**config.mk**
```make
export PLATFORM = ihp-sg13g2
export DESIGN_NAME = gemm_loop_controller
export DESIGN_NICKNAME = d
export VERILOG_FILES = /design/src/rtl/gemm_loop_controller.sv
export SDC_FILE = /design/constraint.sdc
export NUM_CORES = 1
export LEC_CHECK = 0
export BUFFER_PORTS_ARGS = -buffer_cell sg13g2_buf_2
export CORE_MARGIN = 24
export CORE_UTILIZATION = 46
export DETAILED_ROUTE_END_ITERATION = 10
export PLACE_DENSITY = 0.71
export SYNTH_ARGS = -nofsm -noshare
export SYNTH_HDL_FRONTEND = slang
export SYNTH_SLANG_ARGS = --single-unit
```
**constraint.sdc**
```tcl
create_clock -name clk_i -period 2.25 [get_ports clk_i]
set_clock_uncertainty 0.1 [all_clocks]
set_input_delay 0.1125 -clock clk_i [delete_from_list [all_inputs] [get_ports clk_i]]
set_output_delay 0.1125 -clock clk_i [all_outputs]
set_load 0.005 [all_outputs]
```
**src/rtl/gemm_loop_controller.sv**
```systemverilog
// Loop-nest sequencer for the single-MAC GEMM datapath.
// Walks m (outer), n (middle), k (inner) and issues one point per RUN cycle.
// A/B read addresses are built incrementally from registered counters.
// MAC strobes and the C write are delayed to line up with the one-cycle SRAM
// read latency. Every output comes straight from a flop.
module gemm_loop_controller #(
  parameter int AddrWidth     = 12,
  parameter int SizeAddrWidth = 8
) (
  input  logic                     clk_i,
  input  logic                     rst_ni,
  input  logic                     start_i,
  input  logic [SizeAddrWidth-1:0] M_size_i,
  input  logic [SizeAddrWidth-1:0] K_size_i,
  input  logic [SizeAddrWidth-1:0] N_size_i,
  output logic [AddrWidth-1:0]     sram_a_addr_o,
  output logic [AddrWidth-1:0]     sram_b_addr_o,
  output logic [AddrWidth-1:0]     sram_c_addr_o,
  output logic                     sram_c_we_o,
  output logic                     mac_en_o,
  output logic                     mac_clr_o,
  output logic                     busy_o,
  output logic                     done_o
);

  typedef enum logic [1:0] {
    IDLE  = 2'd0,
    RUN   = 2'd1,
    DRAIN = 2'd2,
    DONE  = 2'd3
  } state_e;

  localparam logic [SizeAddrWidth-1:0] SizeZero = {SizeAddrWidth{1'b0}};
  localparam logic [SizeAddrWidth-1:0] SizeOne  = {{(SizeAddrWidth-1){1'b0}}, 1'b1};
  localparam logic [AddrWidth-1:0]     AddrZero = {AddrWidth{1'b0}};
  localparam logic [AddrWidth-1:0]     AddrOne  = {{(AddrWidth-1){1'b0}}, 1'b1};

  state_e                   state_r, state_s;
  logic [SizeAddrWidth-1:0] m_size_r, k_size_r, n_size_r;
  logic [SizeAddrWidth-1:0] m_size_s, k_size_s, n_size_s;
  logic [SizeAddrWidth-1:0] m_r, n_r, k_r, m_s, n_s, k_s;
  logic [AddrWidth-1:0]     row_base_r, row_base_s;   // m*K
  logic [AddrWidth-1:0]     a_addr_r, a_addr_s;
  logic [AddrWidth-1:0]     b_addr_r, b_addr_s;
  logic [AddrWidth-1:0]     c_idx_r, c_idx_s;         // m*N+n
  logic                     drain_r, drain_s;

  // Pipeline stage 1 (data arriving from SRAM) and stage 2 (C write).
  logic                     en1_r, clr1_r, wr1_r;
  logic [AddrWidth-1:0]     waddr1_r;
  logic                     we_r;
  logic [AddrWidth-1:0]     c_addr_r;
  logic                     busy_r, done_r;

  logic                     issue_s, last_k_s, last_n_s, last_m_s;
  logic [AddrWidth-1:0]     k_ext_s, n_ext_s;

  assign issue_s  = (state_r == RUN);
  assign last_k_s = (k_r == (k_size_r - SizeOne));
  assign last_n_s = (n_r == (n_size_r - SizeOne));
  assign last_m_s = (m_r == (m_size_r - SizeOne));
  assign k_ext_s  = AddrWidth'(k_size_r);
  assign n_ext_s  = AddrWidth'(n_size_r);

  // Next-state and loop-counter / address update logic.
  always_comb begin
    state_s    = state_r;
    m_size_s   = m_size_r;
    k_size_s   = k_size_r;
    n_size_s   = n_size_r;
    m_s        = m_r;
    n_s        = n_r;
    k_s        = k_r;
    row_base_s = row_base_r;
    a_addr_s   = a_addr_r;
    b_addr_s   = b_addr_r;
    c_idx_s    = c_idx_r;
    drain_s    = drain_r;
    case (state_r)
      IDLE: begin
        if (start_i) begin
          m_size_s   = M_size_i;
          k_size_s   = K_size_i;
          n_size_s   = N_size_i;
          m_s        = SizeZero;
          n_s        = SizeZero;
          k_s        = SizeZero;
          row_base_s = AddrZero;
          a_addr_s   = AddrZero;
          b_addr_s   = AddrZero;
          c_idx_s    = AddrZero;
          drain_s    = 1'b0;
          if ((M_size_i == SizeZero) || (K_size_i == SizeZero) || (N_size_i == SizeZero)) begin
            state_s = DONE;
          end else begin
            state_s = RUN;
          end
        end else begin
          state_s = IDLE;
        end
      end
      RUN: begin
        if (last_k_s) begin
          k_s     = SizeZero;
          c_idx_s = c_idx_r + AddrOne;
          if (last_n_s) begin
            n_s = SizeZero;
            if (last_m_s) begin
              // Final point issued: park addresses at 0 and drain the pipe.
              m_s      = SizeZero;
              a_addr_s = AddrZero;
              b_addr_s = AddrZero;
              drain_s  = 1'b0;
              state_s  = DRAIN;
            end else begin
              m_s        = m_r + SizeOne;
              row_base_s = row_base_r + k_ext_s;
              a_addr_s   = row_base_r + k_ext_s;
              b_addr_s   = AddrZero;
            end
          end else begin
            n_s      = n_r + SizeOne;
            a_addr_s = row_base_r;
            b_addr_s = AddrWidth'(n_r) + AddrOne;
          end
        end else begin
          k_s      = k_r + SizeOne;
          a_addr_s = a_addr_r + AddrOne;
          b_addr_s = b_addr_r + n_ext_s;
        end
      end
      DRAIN: begin
        if (drain_r) begin
          state_s = DONE;
        end else begin
          drain_s = 1'b1;
        end
      end
      DONE: begin
        state_s = IDLE;
      end
      default: begin
        state_s = IDLE;
      end
    endcase
  end

  // State, latched sizes, loop counters and A/B address registers.
  always_ff @(posedge clk_i or negedge rst_ni) begin
    if (!rst_ni) begin
      state_r    <= IDLE;
      m_size_r   <= SizeZero;
      k_size_r   <= SizeZero;
      n_size_r   <= SizeZero;
      m_r        <= SizeZero;
      n_r        <= SizeZero;
      k_r        <= SizeZero;
      row_base_r <= AddrZero;
      a_addr_r   <= AddrZero;
      b_addr_r   <= AddrZero;
      c_idx_r    <= AddrZero;
      drain_r    <= 1'b0;
    end else begin
      state_r    <= state_s;
      m_size_r   <= m_size_s;
      k_size_r   <= k_size_s;
      n_size_r   <= n_size_s;
      m_r        <= m_s;
      n_r        <= n_s;
      k_r        <= k_s;
      row_base_r <= row_base_s;
      a_addr_r   <= a_addr_s;
      b_addr_r   <= b_addr_s;
      c_idx_r    <= c_idx_s;
      drain_r    <= drain_s;
    end
  end

  // Two-stage strobe pipeline aligning MAC and C write to SRAM read latency.
  always_ff @(posedge clk_i or negedge rst_ni) begin
    if (!rst_ni) begin
      en1_r    <= 1'b0;
      clr1_r   <= 1'b0;
      wr1_r    <= 1'b0;
      waddr1_r <= AddrZero;
      we_r     <= 1'b0;
      c_addr_r <= AddrZero;
      busy_r   <= 1'b0;
      done_r   <= 1'b0;
    end else begin
      en1_r    <= issue_s;
      clr1_r   <= issue_s && (k_r == SizeZero);
      wr1_r    <= issue_s && last_k_s;
      waddr1_r <= (issue_s && last_k_s) ? c_idx_r : AddrZero;
      we_r     <= wr1_r;
      c_addr_r <= wr1_r ? waddr1_r : AddrZero;
      busy_r   <= (state_s == RUN) || (state_s == DRAIN);
      done_r   <= (state_s == DONE);
    end
  end

  assign sram_a_addr_o = a_addr_r;
  assign sram_b_addr_o = b_addr_r;
  assign sram_c_addr_o = c_addr_r;
  assign sram_c_we_o   = we_r;
  assign mac_en_o      = en1_r;
  assign mac_clr_o     = clr1_r;
  assign busy_o        = busy_r;
  assign done_o        = done_r;

endmodule

```
* Word level (Yosys, flattened, before mapping) *
Cells that the tools add are included.

storage, ports and cells
  logic and storage cells = 101
  register bits after elaboration = 129
  input bits = 27
  output and inout bits = 41

cells by class
  reduce and logical (&&, ||, !) cells = 18
  add/sub/neg operators = 11
  mux-type cells = 38
  equal/unequal tests = 14

operators with widths
  operator                                                                 number
  12-bit two-way mux                                                       11
  12-bit case mux with 2 select lines                                      4
  8-bit two-way mux                                                        7
  8-bit case mux with 2 select lines                                       3
  8-bit logical NOT                                                        4
  12-bit by 1-bit adder with 12-bit output, second input constant          2
  12-bit by 8-bit adder with 12-bit output                                 2
  8-bit by 1-bit adder with 8-bit output, second input constant            3
  8-bit equality test                                                      3
  8-bit by 1-bit subtractor with 8-bit output, second input constant       3
  2-bit two-way mux                                                        6
  5-bit AND reduction                                                      2
  8-bit by 1-bit adder with 9-bit output, second input constant            1
  9-bit two-way mux                                                        1
  2-bit equality test, second input constant                               4
  2-bit case mux with 4 select lines                                       1
  2-bit by 1-bit inequality test with 1-bit output, second input constant  3
  2-bit by 1-bit equality test with 1-bit output, second input constant    2
  1-bit two-way mux                                                        4
  2-bit inequality test, second input constant                             2
  2-bit AND reduction                                                      2
  4-bit AND reduction                                                      1
  1-bit logical OR                                                         3
  1-bit case mux with 3 select lines                                       1
  other kinds (5)                                                          6

* Longest topological paths before layout *
Gate-level depths: netlist of the first run.

  depth after elaboration = 8
  depth in mapped cells = 13
  gate-level depth less buffers = 9

* Worst setup path after synthesis of the first run *
No wires, ideal clock.

  path kind = reg-to-reg
  start = register n_size_r[1]
  end = register row_base_r[9]
  path slack = 0.451 ns
  library setup time = 0.127 ns
  cell stages (with the launch flop) = 13
  period minus slack after synthesis = 1.799 ns
  buffers on the path = 3
  arrival time = 1.572 ns
  data required time = 2.023 ns
  cell sequence = dfrbpq_1 > buf_8 > nor4_2 > nand3_1 > mux2_1 > nand4_1 > or2_1 > buf_4 > nand2b_2 > nor2_2 > buf_8 > nand3_1 > o21ai_1

between the ends
  longest elaborated chain between the ends = 4

RTL lines
  what                                                        line  text
  start: declaration                                          39    logic [SizeAddrWidth-1:0] m_size_r, k_size_r, n_size_r;
  start signal: assignment                                    154   n_size_r <= SizeZero;
  start signal: assignment                                    167   n_size_r <= n_size_s;
  8-bit by 1-bit subtractor with 8-bit output                 60    assign last_n_s = (n_r == (n_size_r - SizeOne));
  8-bit equality test                                         60
  2-bit by 1-bit inequality test with 1-bit output (no line)  --
  5-bit AND reduction (no line)                               --
  end signal: assignment                                      158   row_base_r <= AddrZero;
  end signal: assignment                                      171   row_base_r <= row_base_s;
  end: declaration                                            42    logic [AddrWidth-1:0] row_base_r, row_base_s;

No other way between the ends.
A chain may end at the register's enable or synchronous reset.

* Final worst setup path of the first run *
  start = register n_size_r[0]
  end = register b_addr_r[8], in the netlist sram_b_addr_o[8]

between the ends
  longest elaborated chain between the ends = 5
  elaborated cells on any way between the ends = 6
  classes of those cells = add/sub: 2; eq/ne: 1; mux: 3

RTL lines
  what                                         line  text
  8-bit by 1-bit subtractor with 8-bit output  60
  8-bit equality test                          60
  9-bit two-way mux                            106   if (last_n_s) begin
  12-bit two-way mux (*)                       103   if (last_k_s) begin
  12-bit case mux with 2 select lines (*)      79    case (state_r)
  end signal: assignment                       160   b_addr_r <= AddrZero;
  end signal: assignment                       173   b_addr_r <= b_addr_s;
  end: declaration                             44    logic [AddrWidth-1:0] b_addr_r, b_addr_s;

Every way passes the cells marked *; elsewhere a longest branch is shown, timed or not.

==> results of run 1 <==
==> sequential cells by signal (all words and copies together), names as in the netlist, 2 cells and up <==
| register | cells |
|---|---|
| c_idx_r | 12 |
| k_r | 8 |
| n_size_r | 8 |
| m_r | 8 |
| n_r | 8 |
| row_base_r | 12 |
| m_size_r | 8 |
| state_r | 2 |
| sram_b_addr_o | 12 |
| sram_c_addr_o | 12 |
| k_size_r | 8 |
| waddr1_r | 12 |
| sram_a_addr_o | 12 |
==> how the worst max path moves through the flow <==
stage / endpoint / slack, ps / cells past startpoint
after global placement: sram_b_addr_o[8]$_DFFE_PN0P_ / 170 / 11
final: sram_b_addr_o[8]$_DFFE_PN0P_ / 100 / 11
after floorplan: row_base_r[9]$_DFFE_PN0P_ / 450 / 12
after CTS: row_base_r[9]$_DFFE_PN0P_ / 150 / 10
after detailed placement: row_base_r[9]$_DFFE_PN0P_ / 170 / 10
after global routing: sram_b_addr_o[7]$_DFFE_PN0P_ / 2 / 10
==> layout by cell type, fill, tap and decap left out, types with 2 or more instances in the layout <==
cell / instances
dlygate4sd3_1: 26
nor3_1: 15
xor2_1: 26
nand3_1: 30
or3_1: 4
buf_16: 16
and2_1: 50
nor3_2: 5
a221oi_1: 11
nand2_2: 4
and3_1: 7
nor4_1: 11
mux2_1: 22
nand2_1: 82
a21oi_2: 3
nand3b_1: 12
or2_1: 9
a21o_1: 27
nor2_1: 61
o21ai_1: 92
nor4_2: 6
dfrbpq_1: 129
or4_1: 3
a22oi_1: 17
nand2b_1: 16
buf_2: 73
buf_1: 69
xnor2_1: 26
inv_1: 41
and4_1: 5
nand4_1: 15
a21oi_1: 47
nor2b_1: 12
buf_8: 34
nor2_2: 2
==> power breakdown <==
part / internal, W / total, W / switching (W)
registers: 0.00361 / 0.00391 / 0.000303
clock network: 0.00210 / 0.00295 / 0.000849
logic: 0.000652 / 0.00135 / 0.000694
==> repair_timing <==
action / 4_1_cts / 5_1_grt
hold endpoints to repair: 29 / 0
setup endpoints to repair: 0 / 4
resized for setup: 0 / 1
hold buffers: 26 / 0
==> metal layers <==
metal / track usage [%] / part of all wire [%] / wire length (um)
Metal4: 0.0637 / 2.2 / 581
Metal3: 11.9 / 46 / 11900
Metal5: 0 / 0 / 0
Metal2: 17.3 / 52 / 13500
==> logic make-up after synthesis <==
kind of cell,count (synthesis),share of synthesized area (%)
simple gates,350,23.4
flops,129,46.0
xor+xnor,52,5.49
mux,22,2.90
compound gates,197,14.5
buf+inv,112,7.73
==> synth_stat cells, types with 3 or more instances <==
cell type,instances,area share (%)
nand2_2,4,0.32
or2_1,9,0.59
or3_1,4,0.37
nor2b_1,12,0.79
and2_1,50,3.3
or4_1,3,0.32
nand3b_1,12,1.1
nor2_1,61,3.2
and4_1,5,0.53
nor3_1,15,0.99
nand2_1,82,4.3
and3_1,7,0.65
buf_8,9,1.5
buf_4,11,1.2
a21oi_1,47,3.1
mux2_1,22,2.9
xor2_1,26,2.7
nand2b_1,16,1.1
nor3_2,5,0.59
nor4_2,6,0.95
dfrbpq_1,129,46
nor4_1,11,0.87
buf_2,11,0.73
inv_1,40,1.6
a22oi_1,17,1.3
nand3_1,30,2.0
buf_1,38,2.0
o21ai_1,92,6.1
a221oi_1,11,1.2
a21o_1,27,2.5
a21oi_2,3,0.32
xnor2_1,26,2.7
nand4_1,15,1.2
==> layout make-up <==
class | instances | area [um2] | area share (%)
inverters | 41 | 225 | 1.40
repair buffers | 169 | 1610 | 10.1
flip-flops and latches | 129 | 6320 | 39.4
clock buffers | 49 | 1500 | 9.38
clock inverters | 1 | 5.44 | 0.0340
multi-input cells | 621 | 6360 | 39.7
==> per-stage QoR <==
| step | setup slack (ps) | cells | total power (W) | utilization, % |
|---|---|---|---|---|
| 5_1_grt | 1.92 | 1010 | 0.00856 | 54.5 |
| 6_report | 102 | 1010 | 0.00821 | 54.5 |
| 3_3_place_gp | 166 | 934 | 0.00523 | 48.0 |
| 4_1_cts | 151 | 1010 | 0.00824 | 54.5 |
| 2_1_floorplan | 451 | 862 | 0.00480 | - |
| 3_5_place_dp | 173 | 934 | 0.00525 | 48.0 |
==> worst register-to-register path, stage by stage, from the launching register on <==
cell,delay (ps)
dfrbpq_1,230
nor4_2,290
nand3_1,160
mux2_1,160
nand4_1,190
o21ai_1,280
buf_1,180
nor2_2,100
buf_8,110
buf_1,70
a22oi_1,80
o21ai_1,60
==> impl_results.md, run 1 <==
- TritonCTS Buffers: 49
- Clk slew on worst S/H paths: ~30 ps
- Layout cell share with drive strength beyond 1: 14.4%
- Post CTS Setup Buffer Count: 0
- Number of global-route vias before repair: approximately 6500
- Die Y-Extent: between 200 and 250 um
- Crit-path max FO: 8
- Grt total ovfl: 0
- Run status: finished with violations
- Routed vias: 6416
- Clock sinks: between 100 and 150
- Final hold violation count: 0
- Final nets: approximately 1000
- Antenna Nets Post-Route: 0
- Post-Synthesis Net Count: slightly below 900
- Syn-to-layout area delta: 16.6%
- MaxCap Viol Count: 0
- Clk buf depth: 3
- R2R depth: 11
- Final Instance Area: 0.0160 mm2
- Antenna fix cells: 0
- Worst setup path start: n_size_r[0]$_DFFE_PN0P_
- Hold EP: sram_c_addr_o[4]$_DFF_PN0_
- Tightest Pin Transition: about 390 ps
- Yosys reg bits: 129
- Worst EP required: 2400 ps
- Core ar.: 0.0294 mm2
- RSZ-0062 raised after global routing: no
- # Taps: 0
- Yosys cell types: 37
- FP Rows: 45
- Synthesized instance count: approximately 860
- Largest stage delay, worst path: approximately 290 ps
- Worst path top cell family by delay: simple AND/OR/NAND/NOR gates
- CTS tree: done
- Worst flop-to-flop path startpoint: n_size_r[0]$_DFFE_PN0P_
- Placed instance area: roughly 0.014 mm2
- # IOs: between 60 and 70
- Initial antenna violation count: 0
- Worst vdd ir: 0.00972 V
- Post-layout minimum cycle time: ~2100 ps
- R2R setup slack: between 100 and 150 ps
- Clk Tree Root Cell: buf_8
- Layout fillers: approximately 1600
- Max Clk Rate: 466 MHz
- Worst setup SP type: flop
- Critical path type: reg -> reg
- Drt drc: 0
- Final setup violation count: 0
- Avg Vias per Cell: approximately 6.4
- Die ar.: 0.0488 mm2
- Most used flip-flop cell after synthesis: dfrbpq_1
- Failing checks: max-fanout violations
- P_leak: ~940 nW
- Relative slew slack: between 80 and 90%
- Final cycle utilization of the critical path: between 90% and 100%
- Total track usage: 7.18%
- Clock Latency Late Sink: approximately 370 ps
- Port Buf Inserts: 67
- Initial core utilization: between 40% and 50%
- Die W: ~220 um
- Setup TNS: 0 ps
- Synth Cell Area: around 0.014 mm2
- Pin count of the biggest net entering global routing: 17
- CTS H-tree lvls: 5
- GPL Wtd Cong: ~0.54
- DP HPWL: roughly 19 mm
- Starting DRT DRC Count: 300
- Power density cells: 512 mW/mm2
- Synthesized area per cell: 15.9 um2
- WHS Path Cells: 1
- Hold Path Class: reg -> reg
- First-pass GRT wire length: 41.0 mm
- DR pass1 iterations: 4
- DRT Wirelength: between 20 and 30 mm
- RR Endpoint: sram_b_addr_o[8]$_DFFE_PN0P_
- WHS: between 150 and 200 ps
- Worst-path cell chain: nor4_2 -> nand3_1 -> mux2_1 -> nand4_1 -> o21ai_1 -> buf_1 -> nor2_2 -> buf_8 -> buf_1 -> a22oi_1 -> o21ai_1
- Critical-path top delay cell: nor4_2
- Synth Warn #: 1
- Post-synthesis sequential area ratio: a little under half
- Worst Path Buf+Inv: 3
- Number of max-fanout violations in the final report: 1
- CP arrival: approximately 2300 ps
- Crit path capture type: flop
- Hold_sp: waddr1_r[4]$_DFF_PN0_
- Max-slew violations: 0
- Mean routed wirelength per cell: 25.7 um
(Power assumes the default switching activity.)
==> run 2, diff against run 1 <==
- CELL_PAD_IN_SITES_DETAIL_PLACEMENT: not set -> 1
- CELL_PAD_IN_SITES_GLOBAL_PLACEMENT: not set -> 2
- CORE_UTILIZATION: 46 -> 40
- PLACE_DENSITY: 0.71 -> 0.87
==> impl_results.md, run 2 (same netlist as run 1, synthesis figures left out) <==
- Critical path type: reg -> reg
- Commonest non-fill, non-tap cell in the layout: dfrbpq_1
- Die W: approximately 230 um
- Number of global-route vias before repair: 6741
- Post-layout minimum cycle time: around 2000 ps
- Final hold violation count: 0
- Relative slew slack: between 80% and 90%
- P_leak: around 1100 nW
- Max-slew violations: 0
- Power density cells: approximately 500 mW/mm2
- MaxCap Viol Count: 0
- Total track usage: between 7 and 8%
- Critical-path top delay cell: dfrbpq_2
- Sequential cell area: between 0.006 and 0.007 mm2
- Clock sinks: roughly 130
- GPL Wtd Cong: 0.527
- Avg Vias per Cell: 6.29
- TritonCTS Buffers: between 40 and 50
- Pin count of the biggest net entering global routing: 17
- Largest stage delay, worst path: between 200 and 250 ps
- Clk Tree Root Cell: buf_8
- Max Clk Rate: roughly 490 MHz
- Run status: finished with violations
- Syn-to-layout area delta: 17.6%
- Worst-path cell chain: nor4_2 -> buf_1 -> and2_1 -> nand3_1 -> o21ai_1 -> nand4_1 -> buf_2 -> and2_2 -> nor2_2 -> buf_1 -> a22oi_1 -> o21ai_1
- Die Y-Extent: around 230 um
- Worst vdd ir: roughly 0.014 V
- Grt total ovfl: 0
- Clk slew on worst S/H paths: ~20 ps
- First-pass GRT wire length: around 46 mm
- Crit path capture type: flop
- Clk pwr share: 35.8%
- Worst EP required: roughly 2400 ps
- Number of max-fanout violations in the final report: 1
- DRT Wirelength: about 30 mm
- Mean routed wirelength per cell: 29.0 um
- Total net switching power: between 0.0015 and 0.002 W
- Drt drc: 0
- Crit-path max FO: 8
- Clock Latency Late Sink: between 300 and 400 ps
- Final nets: around 1000
- Setup TNS: 0 ps
- Sw Share: 23.2%
- Sequential power share: 47.3%
- Antenna fix cells: 0
- DP HPWL: ~22 mm
- Layout cell share with drive strength beyond 1: between 10% and 20%
- CP arrival: about 2200 ps
- Port Buf Inserts: 67
- Final setup violation count: 0
- Routed vias: between 6000 and 7000
- Failing checks: max-fanout violations
- # Taps: 0
- # IOs: 68
- RSZ-0062 raised after global routing: no
- Gate power share: between 10% and 20%
- Hold Path Class: in -> async
- Final cycle utilization of the critical path: about nine tenths
- Commonest non-fill, non-tap cells in the layout: dfrbpq_1 (128), o21ai_1 (92), nand2_1 (81), buf_2 (77), buf_1 (74)
- Worst setup SP type: flop
- Antenna Nets Post-Route: 0
- Core ar.: roughly 0.034 mm2
- Layout fillers: approximately 2300
- Footprint of the multi-input gates: around 0.0064 mm2
- Tightest Pin Transition: around 350 ps
- Die ar.: ~0.054 mm2
- Starting DRT DRC Count: approximately 320
- WHS: about 55 ps
- FP Rows: between 40 and 50
- Internal power: roughly 0.0064 W
- CTS H-tree lvls: 5
- Clk buf depth: 3
- DR pass1 iterations: 5
- Initial antenna violation count: 0
- CTS tree: done
- Initial core utilization: 40.9%
==> run 2: cell count changes in the layout (fill, tap and decap cells not counted) <==
| cell | previous run | this run |
|---|---|---|
| buf_1 | 69 | 74 |
| buf_2 | 73 | 77 |
| buf_8 | 34 | 37 |
| and2_1 | 50 | 49 |
| and2_2 | 0 | 1 |
| dfrbpq_1 | 129 | 128 |
| dfrbpq_2 | 0 | 1 |
| dlygate4sd3_1 | 26 | 25 |
| nand2_1 | 82 | 81 |
| nand2_2 | 4 | 5 |
==> run 2: worst paths after layout <==
path / from / cells past startpoint / slack, ps / endpoint
min: rst_ni / 2 / 60 / n_r[5]$_DFFE_PN0P_
min reg2reg: waddr1_r[6]$_DFF_PN0_ / 1 / 160 / sram_c_addr_o[6]$_DFF_PN0_
max reg2reg: k_size_r[0]$_DFFE_PN0P_ / 12 / 220 / sram_b_addr_o[8]$_DFFE_PN0P_
max in group asynchronous: rst_ni / 4 / 1470 / k_r[2]$_DFFE_PN0P_
max: k_size_r[0]$_DFFE_PN0P_ / 12 / 220 / sram_b_addr_o[8]$_DFFE_PN0P_
min in group clk_i: waddr1_r[6]$_DFF_PN0_ / 1 / 160 / sram_c_addr_o[6]$_DFF_PN0_
==> run 2: final cells by class <==
cell class	count	share of cell area, %
Multi-Input combinational cell	621	39.4
Clock inverter	1	0.0337
Inverter	41	1.39
Sequential cell	129	39.1
Timing Repair Buffer	180	10.8
Clock buffer	49	9.31
==> run 2: power by group through the flow <==
stage | Clock [W] | Sequential (W) | Combinational, W
floorplan | 0 | 0.00379 | 0.00101
global placement | 0 | 0.00393 | 0.00131
detailed placement | 0 | 0.00394 | 0.00135
CTS | 0.00300 | 0.00393 | 0.00140
global route | 0.00312 | 0.00398 | 0.00157
finish | 0.00297 | 0.00393 | 0.00140
==> run 2: critical path, delay by kind of cell, from the launching register on <==
family / cells / cell delay [ps]
compound gates: 3 / 240
buf+inv: 3 / 450
flops: 1 / 230
simple gates: 6 / 870
==> run 2: routing by layer <==
layer / global-route usage (%) / up-vias / wire length (um)
Metal5: 0 / - / 42
Metal4: 0.0399 / 3 / 644
Metal3: 11.7 / 88 / 13100
Metal2: 18.0 / 2961 / 15800
Metal1: - / 3375 / -
==> run 2: timing repair <==
action / in CTS / in global routing
setup buffers: 0 / 10
hold buffers: 25 / 0
setup endpoints to repair: 0 / 48
hold endpoints to repair: 26 / 0
resized for setup: 0 / 4
==> run 2: metrics by stage <==
| step | setup slack (ps) | total power, W | std cells | area, um2 | utilization (%) |
|---|---|---|---|---|---|
| after floorplan | 451 | 0.00480 | 862 | 13700 | - |
| after global placement | 153 | 0.00524 | 936 | 14100 | 42.0 |
| after detailed placement | 77.0 | 0.00529 | 936 | 14100 | 42.0 |
| after CTS | 52.0 | 0.00833 | 1011 | 16000 | 47.7 |
| after global routing | 25.7 | 0.00867 | 1021 | 16200 | 48.1 |
| final | 217 | 0.00830 | 1021 | 16200 | 48.1 |
==> run 3, diff against run 2 <==
- CORE_UTILIZATION: 40 -> 30
- PLACE_DENSITY: 0.87 -> 0.7
==> impl_results.md, run 3 (same netlist as run 1, synthesis figures left out) <==
- Run status: finished with violations
- Failing checks: max-fanout violations
- Port Buf Inserts: 67
- # Taps: 0
- CP arrival: 2210 ps
- Crit-path max FO: 8
- GPL Wtd Cong: 0.510
- Final nets: 1048
- Die ar.: approximately 0.069 mm2
- FP Rows: between 50 and 60
- # IOs: roughly 70
- Mean routed wirelength per cell: 29.4 um
- Total power: around 0.008 W
- Crit path capture type: flop
- Commonest non-fill, non-tap cells in the layout: dfrbpq_1 (129), o21ai_1 (92), nand2_1 (81), buf_2 (77), buf_1 (74)
- DP HPWL: between 20 and 25 mm
- Clk slew on worst S/H paths: 30 ps
- Number of max-fanout violations in the final report: 1
- Total track usage: 5.90%
- Layout fillers: approximately 3100
- Commonest non-fill, non-tap cell in the layout: dfrbpq_1
- Hold Path Class: reg -> reg
- Power density cells: 511 mW/mm2
- Final setup violation count: 0
- Initial core utilization: a little under a third
- Routed vias: between 6000 and 7000
- Core ar.: between 0.04 and 0.05 mm2
- CTS tree: done
- Drt drc: 0
- Number of global-route vias before repair: roughly 6900
- Critical path type: reg -> reg
- Die Y-Extent: approximately 260 um
- Tightest Pin Transition: 398 ps
- Max Clk Rate: around 480 MHz
- Grt total ovfl: 0
- Final cycle utilization of the critical path: 92.0%
- Post-layout minimum cycle time: around 2100 ps
- Max-slew violations: 0
- Worst setup SP type: flop
- MaxCap Viol Count: 0
- RSZ-0062 raised after global routing: no
- P_leak: 1770 nW
- First-pass GRT wire length: 47.6 mm
- Setup TNS: 0 ps
- Pin count of the biggest net entering global routing: 17
- DRT Wirelength: between 30 and 40 mm
- Antenna Nets Post-Route: 0
- Starting DRT DRC Count: around 230
- Die W: between 200 and 300 um
- Worst EP required: 2390 ps
- Layout cell share with drive strength beyond 1: 14.8%
- Initial antenna violation count: 0
- TritonCTS Buffers: between 40 and 50
- Avg Vias per Cell: 6.29
- Worst vdd ir: between 0.007 and 0.008 V
- Clock Latency Late Sink: about 370 ps
- Final hold violation count: 0
- Relative slew slack: 84.1%
- Clock sinks: around 130
- Syn-to-layout area delta: 17.3%
- DR pass1 iterations: 4
- Clk Tree Root Cell: buf_8
- Antenna fix cells: 0
- CTS H-tree lvls: 5
- Clk buf depth: 3
-- run 3: changes by cell type in the layout (fill, tap and decap cells not counted) --
cell,delta
dfrbpq_2,-1
and2_1,+1
dlygate4sd3_1,+1
dfrbpq_1,+1
buf_8,-2
and2_2,-1
-- run 3: timing repair --
action | CTS | global route
endpoints found under the setup margin | 0 | 25
gates resized for setup | 0 | 2
hold buffers | 26 | 0
setup buffers | 0 | 7
endpoints found under the hold margin | 29 | 0
-- run 3: final cells by class --
cell class              instances  area (um2)  area share (%)
clock buffers                  49        1500            9.33
clock inverters                 1        5.44          0.0337
inverters                      41         225            1.39
multi-input cells             621        6370            39.5
flip-flops and latches        129        6320            39.2
repair buffers                179        1710            10.6
-- run 3: routing by layer --
layer   GRT usage [%]  routed length [um]  share of wire, %  vias up
Metal1              -                   -                 -     3371
Metal2           13.8               15500                51     3001
Metal3           10.1               14300                48       44
Metal4              0                 197              0.66        2
Metal5              0                  34              0.11        -
-- run 3: worst max-delay path, cell delays in order, from the launching register on --
cell and delay (ps):
dfrbpq_1 230, nor4_2 200, nand3_1 140, mux2_1 160, nand4_1 210, or2_1 200
nand2b_2 160, nor2_2 170, buf_1 190, a21oi_1 90, o21ai_1 80
-- run 3: worst paths after layout --
path                       slack (ps)                     from                         end  depth (start not counted)
max                               180  n_size_r[1]$_DFFE_PN0P_   row_base_r[1]$_DFFE_PN0P_                         10
min reg2reg                       160    waddr1_r[0]$_DFF_PN0_  sram_c_addr_o[0]$_DFF_PN0_                          1
max in group asynchronous        1060                   rst_ni     n_size_r[3]$_DFFE_PN0P_                          5
min in group asynchronous         240                   rst_ni   row_base_r[7]$_DFFE_PN0P_                          2
max reg2reg                       180  n_size_r[1]$_DFFE_PN0P_   row_base_r[1]$_DFFE_PN0P_                         10
min                               160    waddr1_r[0]$_DFF_PN0_  sram_c_addr_o[0]$_DFF_PN0_                          1
-- run 3: report_power, final --
group	switching (W)	total [W]	internal [W]
Clock	0.000864	0.00297	0.00210
Sequential	0.000311	0.00392	0.00361
Combinational	0.000701	0.00135	0.000653
Total	0.00188	0.00824	0.00637
-- run 3: through the flow --
stage	std cells	hold WS, ps	setup WS (ps)	utilization (%)	instance area (um2)
6_report	1020	156	179	36.3	16100
4_1_cts	1013	150	34.4	36.2	16100
3_5_place_dp	937	155	65.2	31.8	14100
2_1_floorplan	862	108	451	-	13700
5_1_grt	1020	155	20.6	36.3	16100
3_3_place_gp	937	153	147	31.8	14100
